`src/rtl/fp_div_pkg.sv`:
```
// Shared FP32 definitions for the divider result stage: field layout, operand classes,
// canonical NaN and exception-flag bit positions.
package fp_div_pkg;

  localparam int EXP_W = 8;
  localparam int MAN_W = 23;
  localparam int BIAS  = 127;
  localparam logic [31:0] QNAN = 32'h7FC0_0000;

  // Bit positions within the {NV,DZ,OF,UF,NX} flag vector
  localparam int FLAG_NV = 4;
  localparam int FLAG_DZ = 3;
  localparam int FLAG_OF = 2;
  localparam int FLAG_UF = 1;
  localparam int FLAG_NX = 0;

  typedef enum logic [1:0] {
    FP_ZERO,
    FP_NORM,
    FP_INF,
    FP_NAN
  } fp_class_t;

  typedef struct packed {
    logic             sign;
    logic [EXP_W-1:0] exp;
    logic [MAN_W-1:0] man;
  } fp32_t;

endpackage

```
`src/rtl/fp_classify.sv`:
```
// Classifies one FP32 operand; denormals are treated as zero (DAZ).
module fp_classify
  import fp_div_pkg::*;
(
  input  logic [31:0] value,
  output fp_class_t   cls,
  output logic        neg
);

  fp32_t f;

  assign f   = value;
  assign neg = f.sign;

  always_comb begin
    cls = FP_NORM;
    if (f.exp == '0) begin
      cls = FP_ZERO;
    end else if (f.exp == '1) begin
      cls = (f.man == '0) ? FP_INF : FP_NAN;
    end
  end

endmodule

```
`src/rtl/fp_div_result_stage.sv`:
```
// Two-stage output pipeline for the FP32 divider: registers and classifies operands, then
// overrides the raw quotient for special cases and exponent range, with sticky flags.
module fp_div_result_stage
  import fp_div_pkg::*;
(
  input  logic        clk,
  input  logic        rst_n,
  input  logic        in_valid,
  output logic        in_ready,
  input  logic [31:0] op_x,
  input  logic [31:0] op_b,
  input  logic [31:0] raw_q,
  output logic        out_valid,
  input  logic        out_ready,
  output logic [31:0] result,
  output logic [4:0]  out_flags,
  input  logic        flag_clr,
  output logic [4:0]  sticky
);

  function automatic logic [36:0] select_result(input fp_class_t cx, input fp_class_t cb,
                                                input logic s, input logic signed [9:0] e,
                                                input logic [31:0] q);
    logic [4:0]  f;
    logic [31:0] r;
    f = '0;
    r = q;
    if (cx == FP_NAN || cb == FP_NAN || (cx == FP_ZERO && cb == FP_ZERO) ||
        (cx == FP_INF && cb == FP_INF)) begin
      r = QNAN;
      f[FLAG_NV] = 1'b1;
    end else if (cx == FP_NORM && cb == FP_ZERO) begin
      r = {s, {EXP_W{1'b1}}, {MAN_W{1'b0}}};
      f[FLAG_DZ] = 1'b1;
    end else if (cx == FP_INF) begin
      r = {s, {EXP_W{1'b1}}, {MAN_W{1'b0}}};
    end else if (cx == FP_ZERO || cb == FP_INF) begin
      r = {s, 31'h0};
    end else if (e >= 10'sd255) begin
      r = {s, {EXP_W{1'b1}}, {MAN_W{1'b0}}};
      f[FLAG_OF] = 1'b1;
      f[FLAG_NX] = 1'b1;
    end else if (e <= 10'sd0) begin
      // Flush to zero: the divider path never produces denormals
      r = {s, 31'h0};
      f[FLAG_UF] = 1'b1;
      f[FLAG_NX] = 1'b1;
    end
    return {f, r};
  endfunction

  logic             vld_p1, vld_p2;
  logic             load_p1, load_p2;
  fp_class_t        cls_x, cls_b;
  logic             neg_x, neg_b;
  logic             adj;
  logic signed [9:0] e_in;

  fp_class_t         cls_x_p1, cls_b_p1;
  logic              sign_p1;
  logic signed [9:0] e_p1;
  logic [31:0]       raw_q_p1;
  logic [36:0]       sel_p1;

  assign load_p2  = !vld_p2 || out_ready;
  assign load_p1  = !vld_p1 || load_p2;
  assign in_ready = load_p1;

  fp_classify u_cls_x (.value(op_x), .cls(cls_x), .neg(neg_x));
  fp_classify u_cls_b (.value(op_b), .cls(cls_b), .neg(neg_b));

  // Quotient mantissa below 1.0 costs one exponent step
  assign adj  = op_x[MAN_W-1:0] < op_b[MAN_W-1:0];
  assign e_in = 10'(op_x[30:MAN_W]) - 10'(op_b[30:MAN_W]) + 10'(BIAS) - 10'(adj);

  // Stage 1: capture and classify
  always_ff @(posedge clk or negedge rst_n) begin
    if (!rst_n) begin
      vld_p1 <= 1'b0;
    end else if (load_p1) begin
      vld_p1 <= in_valid;
    end
  end

  always_ff @(posedge clk) begin
    if (load_p1 && in_valid) begin
      cls_x_p1 <= cls_x;
      cls_b_p1 <= cls_b;
      sign_p1  <= neg_x ^ neg_b;
      e_p1     <= e_in;
      raw_q_p1 <= raw_q;
    end
  end

  assign sel_p1 = select_result(cls_x_p1, cls_b_p1, sign_p1, e_p1, raw_q_p1);

  // Stage 2: special-case select, output register
  always_ff @(posedge clk or negedge rst_n) begin
    if (!rst_n) begin
      vld_p2    <= 1'b0;
      result    <= '0;
      out_flags <= '0;
    end else if (load_p2) begin
      vld_p2 <= vld_p1;
      if (vld_p1) begin
        {out_flags, result} <= sel_p1;
      end
    end
  end

  assign out_valid = vld_p2;

  always_ff @(posedge clk or negedge rst_n) begin
    if (!rst_n) begin
      sticky <= '0;
    end else if (out_valid && out_ready) begin
      sticky <= flag_clr ? out_flags : (sticky | out_flags);
    end else if (flag_clr) begin
      sticky <= '0;
    end
  end

endmodule

```
`config.mk`:
```
export PLATFORM = ihp-sg13g2
export DESIGN_NAME = fp_div_result_stage
export DESIGN_NICKNAME = d
export VERILOG_FILES = /design/src/rtl/fp_div_pkg.sv /design/src/rtl/fp_classify.sv /design/src/rtl/fp_div_result_stage.sv
export SDC_FILE = /design/constraint.sdc
export NUM_CORES = 1
export LEC_CHECK = 0
export ABC_AREA = 0
export BUFFER_PORTS_ARGS = -buffer_cell sg13g2_buf_2
export CORE_ASPECT_RATIO = 0.5
export CORE_MARGIN = 20
export CORE_UTILIZATION = 49
export DETAILED_ROUTE_END_ITERATION = 10
export GPL_TIMING_DRIVEN = 0
export PLACE_DENSITY = 0.78
export REMOVE_ABC_BUFFERS = 1
export SKIP_CTS_REPAIR_TIMING = 1
export SYNTH_ARGS = -nofsm -noshare
export SYNTH_HDL_FRONTEND = slang
export SYNTH_HIERARCHICAL = 1
export SYNTH_SLANG_ARGS = --single-unit
```
`constraint.sdc`:
```
create_clock -name clk -period 1.52 [get_ports clk]
set_input_delay 0.228 -clock clk [delete_from_list [all_inputs] [get_ports clk]]
set_output_delay 0.228 -clock clk [all_outputs]
set_load 0.02 [all_outputs]
```
After elaboration in Yosys (flattened, before gate mapping)

Cells that the tools add are included.

Input port bits: 101
Word-level logic and storage cells: 75
Register bits after elaboration: 91
Output and inout port bits: 44

Add/sub/neg operators: 3
Bitwise gates (word level): 4
Muxes and demuxes: 23
Reductions and logical operators: 23
Order comparisons: 3
Equal/unequal tests: 7

Operators with widths:

| kind                 | count |
|---|---|
| $mux 32              | 6 |
| $logic_not 23->1     | 2 |
| $lt 23x23->1         | 1 |
| $eq 8x8->1 const B   | 2 |
| $logic_not 8->1      | 2 |
| $mux 5               | 3 |
| $add 9x8->10 const B | 1 |
| $ge 10x9->1 const B  | 1 |
| $le 10x1->1 const B  | 1 |
| $sub 10x1->10        | 1 |
| $mux 1               | 9 |
| $mux 3               | 3 |
| $sub 8x8->9          | 1 |
| $eq 2x2->1 const B   | 4 |
| $logic_or 1x1->1     | 6 |
| $logic_and 1x1->1    | 5 |
| $or 5x5->5           | 1 |
| $logic_not 2->1      | 2 |
| $mux 4               | 1 |
| $reduce_or 2->1      | 2 |
| $eq 2x1->1 const B   | 1 |
| $logic_not 1->1      | 2 |
| $mux 2               | 1 |
| $not 1->1            | 2 |
| 3 further kinds      | 3 |

Longest topological paths before layout

Gate-level depths: netlist (run 1).

Depth after elaboration: 7
Depth in mapped cells: 12
Depth with buffers taken out: 10

Cells and area by module

Netlist (run 1), hierarchy kept.

By module, submodules not included:

| module              | cells each | area an instance (µm²) | times used | seq. area each (µm²) |
|---|---|---|---|---|
| fp_div_result_stage | 537        | 9011.0                 | 1          | 4458.0 |
| fp_classify         | 15         | 176.0                  | 2          | 0.0 |

Least setup slack after synthesis (run 1)

No wires, ideal clock.

Kind: input port to flip-flop
From: input port op_b[18]
To: register e_p1[7]
Data arrival time: 1512 ps
Slack: -110 ps
Stages on the path: 12
Library setup time: 118 ps
Required time: 1402 ps
Path buffers: 2
Path through: nor2b_2 > nor4_1 > a221oi_1 > or3_1 > and4_1 > buf_2 > a21o_1 > buf_4 > a221oi_1 > or3_1 > mux2_1 > nand2_2

Cells in the longest elaborated chain, start to end: 2

Ends and longest elaborated chain:

| element              | RTL line                  | text |
|---|---|---|
| from (decl)          | fp_div_result_stage.sv:11 | `input logic [31:0] op_b,` |
| $lt 23x23->1         | fp_div_result_stage.sv:73 | `assign adj = op_x[MAN_W-1:0] < op_b[MAN_W-1:0];` |
| $sub 10x1->10        | fp_div_result_stage.sv:74 | `assign e_in = 10'(op_x[30:MAN_W]) - 10'(op_b[30:MAN_W]) + 10'(BIAS) - 10'(adj);` |
| to (signal assigned) | fp_div_result_stage.sv:90 | `e_p1 <= e_in;` |
| to (decl)            | fp_div_result_stage.sv:61 | `logic signed [9:0] e_p1;` |

No other way between the ends.
A chain may end at the register's enable or synchronous reset.

Worst setup path after layout (run 1)

From: input port op_x[18]
To: register e_p1[2]

Cells in the longest elaborated chain, start to end: 2

Ends and longest elaborated chain:

| element       | RTL line                  | text |
|---|---|---|
| from (decl)   | fp_div_result_stage.sv:10 | `input logic [31:0] op_x,` |
| $lt 23x23->1  | fp_div_result_stage.sv:73 |  |
| $sub 10x1->10 | fp_div_result_stage.sv:74 |  |

No other way between the ends.

==> impl_metrics.ini, run 1 <==
[die]
core_area_um2 = 18400
n_tap_cell = 0
pin_count = 145
die_h_um = 138
rows = 25
die_w_um = 236
die_area_um2 = 32400
initial_core_util_pct = 50.8

[timing]
hold_violations = 0
relSlewSlack_pct = 80.3
finalWorstSetupSlack_ns = -0.0389
period_needed_ns = 1.56
setup_violations = 4
tightestPinTransition_ns = 0.494
fin_setup_tns_ns = -0.108
finalClockSkew_ns = 0.00777
period_share_pct = 103
max_freq_mhz = 641
drv_fanout = 1
rsz0062_at_grt = true
drv_slew = 0

[clock_tree]
root_buffer = buf_8
cts_buffer_depth = 2
clk_latency_ns = 0.30
cts_tree = built
path_clk_slew_ns = 0.03
cts_buffers = 17
h-tree-depth = 4
clock_sinks = 91

[synth]
yosys_warnings = 5
ys_seq_elements = 91
synth.distinct_cells = 37
netlist.area_leader.share_pct = 47.6
synthCells = 567
synth_area_leaders = dfrbpq_1, mux2_1, o21ai_1, inv_1, a22oi_1
synth_top_area_cell = dfrbpq_1
synthesis.area_um2 = 9360
ys.flop_type = dfrbpq_1
yosysSeqAreaShare_pct = 47.6
avgSynthCellArea_um2 = 16.5

[route]
drt_iter0_drc = 267
avgRoutedWirePerCell_um = 26.4
drc = 0
antenna_left = 0
routed_wl_um = 21200
vias = 4755
viasPerCell = 5.91
dr.pass1.iters = 5

[pwr]
p_leak_uw = 0.485
p_per_area_nw_per_um2 = 609
irDropWorstVdd_uv = 25600

[global_routing]
grt_max_degree = 17
grt_pass1_vias = 4717
gr-total-overflow = 0
grt_antenna_before_repair = 0
track_usage_pct = 8.36
grt_pass1_wl_um = 31400

[worst_setup_path]
crit_required_ns = 1.69
path_max_fanout = 6
worstPathArrival_ns = 1.73
worstSetupEndpointType = register
critPathLaunchType = primary input
path_class = in -> reg

[cells_and_area]
insertedDiodeCount = 0
design_area_um2 = 12100
drive_above_1_share_pct = 25.6
finalNetCount = 903
areaGrowthSynthToFinish_pct = 29.3

[placed_design]
numPortBuffers = 144
dpl_cell_area_um2 = 10800
pre_cts_ws_ns = -0.548
gp_congestion = 0.544
hpwlAfterDp_um = 16800

[worst_hold_path]
min_path_type = in -> reg

[status]
status = finished with violations
violations = fanout limit, setup timing

[job]
cap_viol_max_count = 0
==> synth_stat cells (17+ instances only) <==
library cell,instances
nand4_1,17
a21oi_1,32
a22oi_1,32
mux2_1,39
nand2b_1,27
dfrbpq_1,91
o21ai_1,51
inv_1,69
nor2_1,25
xnor2_1,17
buf_1,18
nand2_1,27
==> registers in the layout (all words and copies together), names as in the netlist <==
register and count:
vld_p1 1, cls_x_p1 2, cls_b_p1 2, e_p1 10, sign_p1 1, out_valid 1
raw_q_p1 32, sticky 5, result 32, out_flags 5
==> area by class of cell <==
type | count | area, um^2
fillers | 894 | 6310
flip-flops and latches | 91 | 4460
multi-input cells | 374 | 4200
repair buffers | 202 | 1950
clock buffers | 17 | 749
inverters | 69 | 379
tie cells | 47 | 341
clock inverters | 5 | 27.2
==> cell families after synthesis <==
group	count (synthesis)	synth area share, %
DFF	91	47.6
muxes	39	7.56
other	1	0.0775
AOI/OAI and AO/OA	132	14.2
and+or+nand+nor	182	18.9
xor gates and xnor gates	21	3.26
buffers and inverters	101	8.31
==> through the flow <==
| stage | total power, uW | hold slack, ns | util (%) | std cells |
|---|---|---|---|---|
| floorplan | 4520 | 0.263 | - | 581 |
| CTS | 7350 | 0.0943 | 63.1 | 781 |
| global route | 7640 | 0.0837 | 65.7 | 805 |
| global placement | 4980 | 0.273 | 57.6 | 725 |
| detailed placement | 5030 | 0.282 | 58.9 | 759 |
| finish | 7380 | 0.103 | 65.7 | 805 |
==> power by group <==
group	internal (uW)	total [uW]	switching, uW
registers	3730	3890	153
logic	542	1190	651
clock network	1580	2300	715
total	5860	7380	1520
==> per-layer routing <==
| layer | track usage (%) | share of wire, % | wire (um) | up-vias |
|---|---|---|---|---|
| Metal1 | - | - | - | 2482 |
| Metal2 | 21.5 | 54 | 11600 | 2119 |
| Metal3 | 12.5 | 41 | 8700 | 152 |
| Metal4 | 0.416 | 4.6 | 974 | 2 |
| Metal5 | 0 | 0.028 | 6 | - |
==> placed cells by master (no fill, tap or decap), types with 13 or more instances in the layout <==
master,Yosys,layout
mux2_1,39,39
dfrbpq_1,91,90
xnor2_1,17,17
buf_1,18,45
buf_2,6,143
nand4_1,17,17
a21oi_1,32,29
buf_16,3,18
a22oi_1,32,32
nand2_1,27,26
nor2_1,25,25
tiehi,1,47
nor4_1,15,13
nand2b_1,27,27
inv_1,69,72
o21ai_1,51,51
==> worst paths after layout <==
kind,startpoint,end,slack (ns),depth (start not counted)
setup reg to reg,out_valid,result[21],0.07,11
hold reg to reg,result[31],result[31],0.29,2
hold / removal,in_valid,vld_p1,0.10,2
min in group asynchronous,rst_n,result[9],0.11,1
max in group asynchronous,rst_n,result[2],0.66,4
setup / recovery,op_x[18],e_p1[2],-0.04,12
==> worst max-delay path: stages <==
cell and delay (ns):
buf_2 0.09, nor2b_2 0.16, nor4_1 0.07, a221oi_1 0.15, or3_1 0.13, and4_2 0.22, buf_2 0.10, a21o_1 0.14
a21oi_1 0.10, a221oi_1 0.16, xnor2_1 0.13, o21ai_1 0.07
Note: power is estimated with default switching activity, not from simulation.
==> run 2: changes to the inputs <==
SETUP_SLACK_MARGIN = 0.1   (was unset)
==> impl_metrics.ini, run 2 (synthesized netlist as in run 1, its figures left out) <==
[status]
status = finished with violations
violations = fanout limit

[clock_tree]
h-tree-depth = 4
cts_tree = built
cts_buffers = 17
cts_buffer_depth = 2
clk_latency_ns = 0.30
root_buffer = buf_8
path_clk_slew_ns = 0.03
clock_sinks = 91

[pwr]
p_clk_share_pct = 31.1
p_per_area_nw_per_um2 = 601
p_seq_share_pct = 52.4
p_sw_share_pct = 20.6
comb_power_share_pct = 16.5
power_switching_uw = 1520
internal_power_uw = 5880
irDropWorstVdd_uv = 25400
p_leak_uw = 0.476

[global_routing]
grt_max_degree = 17
track_usage_pct = 8.36
grt_antenna_before_repair = 0
grt_pass1_vias = 4717
grt_pass1_wl_um = 31400
gr-total-overflow = 0

[die]
die_area_um2 = 32400
pin_count = 145
die_w_um = 236
die_h_um = 138
initial_core_util_pct = 50.8
rows = 25
core_area_um2 = 18400
n_tap_cell = 0

[timing]
finalWorstSetupSlack_ns = 0.0337
tightestPinTransition_ns = 0.486
rsz0062_at_grt = true
setup_violations = 0
finalClockSkew_ns = 0.00824
period_share_pct = 97.8
drv_slew = 0
period_needed_ns = 1.49
drv_fanout = 1
hold_ws_ns = 0.103
max_freq_mhz = 673
relSlewSlack_pct = 80.6
hold_violations = 0

[cells_and_area]
finalNetCount = 912
insertedDiodeCount = 0
layout.cells.most_common = buf_2
most-common-layout-cells = buf_2, dfrbpq_1, inv_1
top_regs = raw_q_p1 (32), result (32), e_p1 (10)
areaGrowthSynthToFinish_pct = 31.4
drive_above_1_share_pct = 26.4

[worst_setup_path]
max_stage_delay_ns = 0.20
crit_top_cell = or3_1
critPathLaunchType = primary input
slowest_stage = and4_2
crit_chain = buf_4 > nor2b_2 > nor4_1 > a221oi_1 > or3_1 > and4_2 > a21o_2 > buf_1 > a21oi_1 > or3_1 > mux2_1 > nand2_2
path_class = in -> reg
r2r_slack_ns = 0.13
worstPathArrival_ns = 1.66
worstSetupEndpointType = register
path_max_fanout = 6
crit_required_ns = 1.69

[placed_design]
hpwlAfterDp_um = 16800
gp_congestion = 0.544
numPortBuffers = 144
pre_cts_ws_ns = -0.548

[route]
viasPerCell = 5.82
drt_iter0_drc = 228
antenna_left = 0
drc = 0
vias = 4740
dr.pass1.iters = 4
avgRoutedWirePerCell_um = 26.1
routed_wl_um = 21200

[job]
cap_viol_max_count = 0

[worst_hold_path]
min_path_type = in -> reg
## run 2: cell types whose count changed in the layout (fill, tap and decap cells not counted), sizes merged
cell,before,now
buf,219,228
## run 2: per-layer routing
| metal | routed length, um | up-vias | GRT usage (%) |
|---|---|---|---|
| Metal1 | - | 2495 | - |
| Metal3 | 8770 | 128 | 12.5 |
| Metal4 | 924 | 0 | 0.416 |
| Metal2 | 11500 | 2117 | 21.5 |
| Metal5 | 0 | - | 0 |
## run 2: worst paths after layout
| path | startpoint | endpoint | cells after the start |
|---|---|---|---|
| hold reg to reg | result[31] | result[31] | 2 |
| setup reg to reg | vld_p1 | e_p1[7] | 9 |
| min in group asynchronous | rst_n | result[9] | 1 |
| max in group asynchronous | rst_n | result[2] | 4 |
| hold / removal | in_valid | vld_p1 | 2 |
| setup / recovery | op_x[18] | e_p1[7] | 12 |
## run 2: critical path: cells and delay by family
family	cells	cell delay (ns)
mux	1	0.15
simple gates	6	0.73
buf+inv	2	0.16
compound gates	3	0.39
## run 2: power by group through the flow
stage          registers, uW  logic, uW  clock network [uW]
5_1_grt                 3910       1340                2420
6_report                3880       1220                2300
3_3_place_gp            3890       1090                   0
4_1_cts                 3880       1130                2330
3_5_place_dp            3910       1120                   0
2_1_floorplan           4000        522                   0
## run 2: cell type report
cell class,instances,area (um^2)
Fill cell,881,6110
Sequential cell,91,4460
Multi-Input combinational cell,374,4230
Timing Repair Buffer,211,2120
Clock buffer,17,749
Inverter,69,379
Tie cell,47,341
Clock inverter,5,27.2
## run 2: through the flow
stage	util [%]	power [uW]	instances	TNS [ns]	cell area (um^2)
floorplan	-	4520	581	-20.68	9300
global placement	57.6	4980	725	-66.33	10600
detailed placement	58.9	5030	759	-13.30	10800
CTS	63.1	7350	781	-8.48	11600
global route	66.8	7670	814	-0.125	12300
finish	66.8	7400	814	0	12300
==> run 3: changes to the inputs <==
clock period = 1.3 ns   (was 1.52 ns; I/O delays follow)
==> impl_metrics.ini, run 3 (synthesized netlist as in run 1, its figures left out) <==
[cells_and_area]
areaGrowthSynthToFinish_pct = 33.9
insertedDiodeCount = 0
final_util_pct = 68.1
finalNetCount = 924
top_regs = raw_q_p1 (32), result (32), e_p1 (10)
most-common-layout-cells = buf_2, dfrbpq_1, inv_1
n_fill_cell = 869
layout.cells.most_common = buf_2
drive_above_1_share_pct = 28.8

[worst_hold_path]
min_path_type = in -> async

[timing]
finalWorstSetupSlack_ns = -0.171
rsz0062_at_grt = true
hold_ws_ns = 0.0763
tightestPinTransition_ns = 0.485
setup_violations = 9
period_needed_ns = 1.47
fin_setup_tns_ns = -0.759
drv_slew = 0
period_share_pct = 113
max_freq_mhz = 680
hold_violations = 0
finalClockSkew_ns = 0.00825
drv_fanout = 1
relSlewSlack_pct = 80.7

[global_routing]
grt_pass1_wl_um = 31400
grt_max_degree = 17
grt_antenna_before_repair = 0
grt_pass1_vias = 4717
track_usage_pct = 8.36
gr-total-overflow = 0

[worst_setup_path]
r2r_slack_ns = -0.01
critPathLaunchType = primary input
r2r_cells = 9
path_max_fanout = 4
path_class = in -> reg
reg2reg_from = vld_p1
crit_required_ns = 1.47
timing.rr.end = e_p1[7]
worstPathArrival_ns = 1.65
worstSetupEndpointType = register

[route]
dr.pass1.iters = 4
drc = 0
routed_wl_um = 21500
viasPerCell = 5.85
antenna_left = 0
vias = 4832
avgRoutedWirePerCell_um = 26.0
drt_iter0_drc = 274

[die]
rows = 25
n_tap_cell = 0
initial_core_util_pct = 50.8
die_h_um = 138
core_area_um2 = 18400
pin_count = 145
die_area_um2 = 32400
die_w_um = 236

[clock_tree]
cts_buffer_depth = 2
cts_tree = built
cts_buffers = 17
path_clk_slew_ns = 0.03
clock_sinks = 91
h-tree-depth = 4
clk_latency_ns = 0.30
root_buffer = buf_8

[pwr]
p_per_area_nw_per_um2 = 698
p_leak_uw = 0.467
irDropWorstVdd_uv = 11400

[placed_design]
numPortBuffers = 144
pre_cts_ws_ns = -0.735
gp_congestion = 0.544
hpwlAfterDp_um = 16800

[status]
status = finished with violations
violations = fanout limit, setup timing

[job]
cap_viol_max_count = 0
run 3: power by group:
group	switching [uW]	internal, uW
combinational	792	723
clock	842	1850
sequential	178	4360
run 3: how the worst max path moves through the flow:
stage	from	to	slack [ns]	depth (start not counted)
finish	op_b[16]	e_p1[7]	-0.17	13
global placement	out_ready	e_p1[7]	-1.27	6
detailed placement	out_ready	result[19]	-0.73	12
CTS	out_valid	result[18]	-0.67	11
floorplan	out_valid	e_p1[7]	-0.78	5
global route	op_b[16]	e_p1[7]	-0.24	13
run 3: layout make-up:
type | instances | area [um^2] | share of cell area (%)
Sequential cell | 91 | 4460 | 35.6
Multi-Input combinational cell | 374 | 4280 | 34.1
Timing Repair Buffer | 223 | 2300 | 18.4
Clock buffer | 17 | 749 | 5.98
Inverter | 69 | 379 | 3.02
Tie cell | 47 | 341 | 2.72
Clock inverter | 5 | 27.2 | 0.217
run 3: stage by stage:
stage / power (uW) / cells / instance area (um^2)
5_1_grt: 9060 / 826 / 12500
6_report: 8750 / 826 / 12500
3_3_place_gp: 5830 / 725 / 10600
3_5_place_dp: 5880 / 759 / 10800
4_1_cts: 8590 / 781 / 11600
2_1_floorplan: 5280 / 581 / 9300
run 3: worst max-delay path, cell delays in order:
cell      delay, ns
buf_8          0.06
nor2b_2        0.13
buf_1          0.09
nor4_1         0.04
a221oi_1       0.13
or3_1          0.11
and4_2         0.19
a21o_2         0.14
buf_1          0.08
a21oi_1        0.09
or3_1          0.18
mux2_1         0.15
nand2_2        0.05
run 3: routing by layer:
metal	global-route usage (%)	wire length, um	vias to the layer above
Metal1	-	-	2524
Metal3	12.5	8740	149
Metal2	21.5	11800	2159
Metal5	0	0	-
Metal4	0.416	989	0
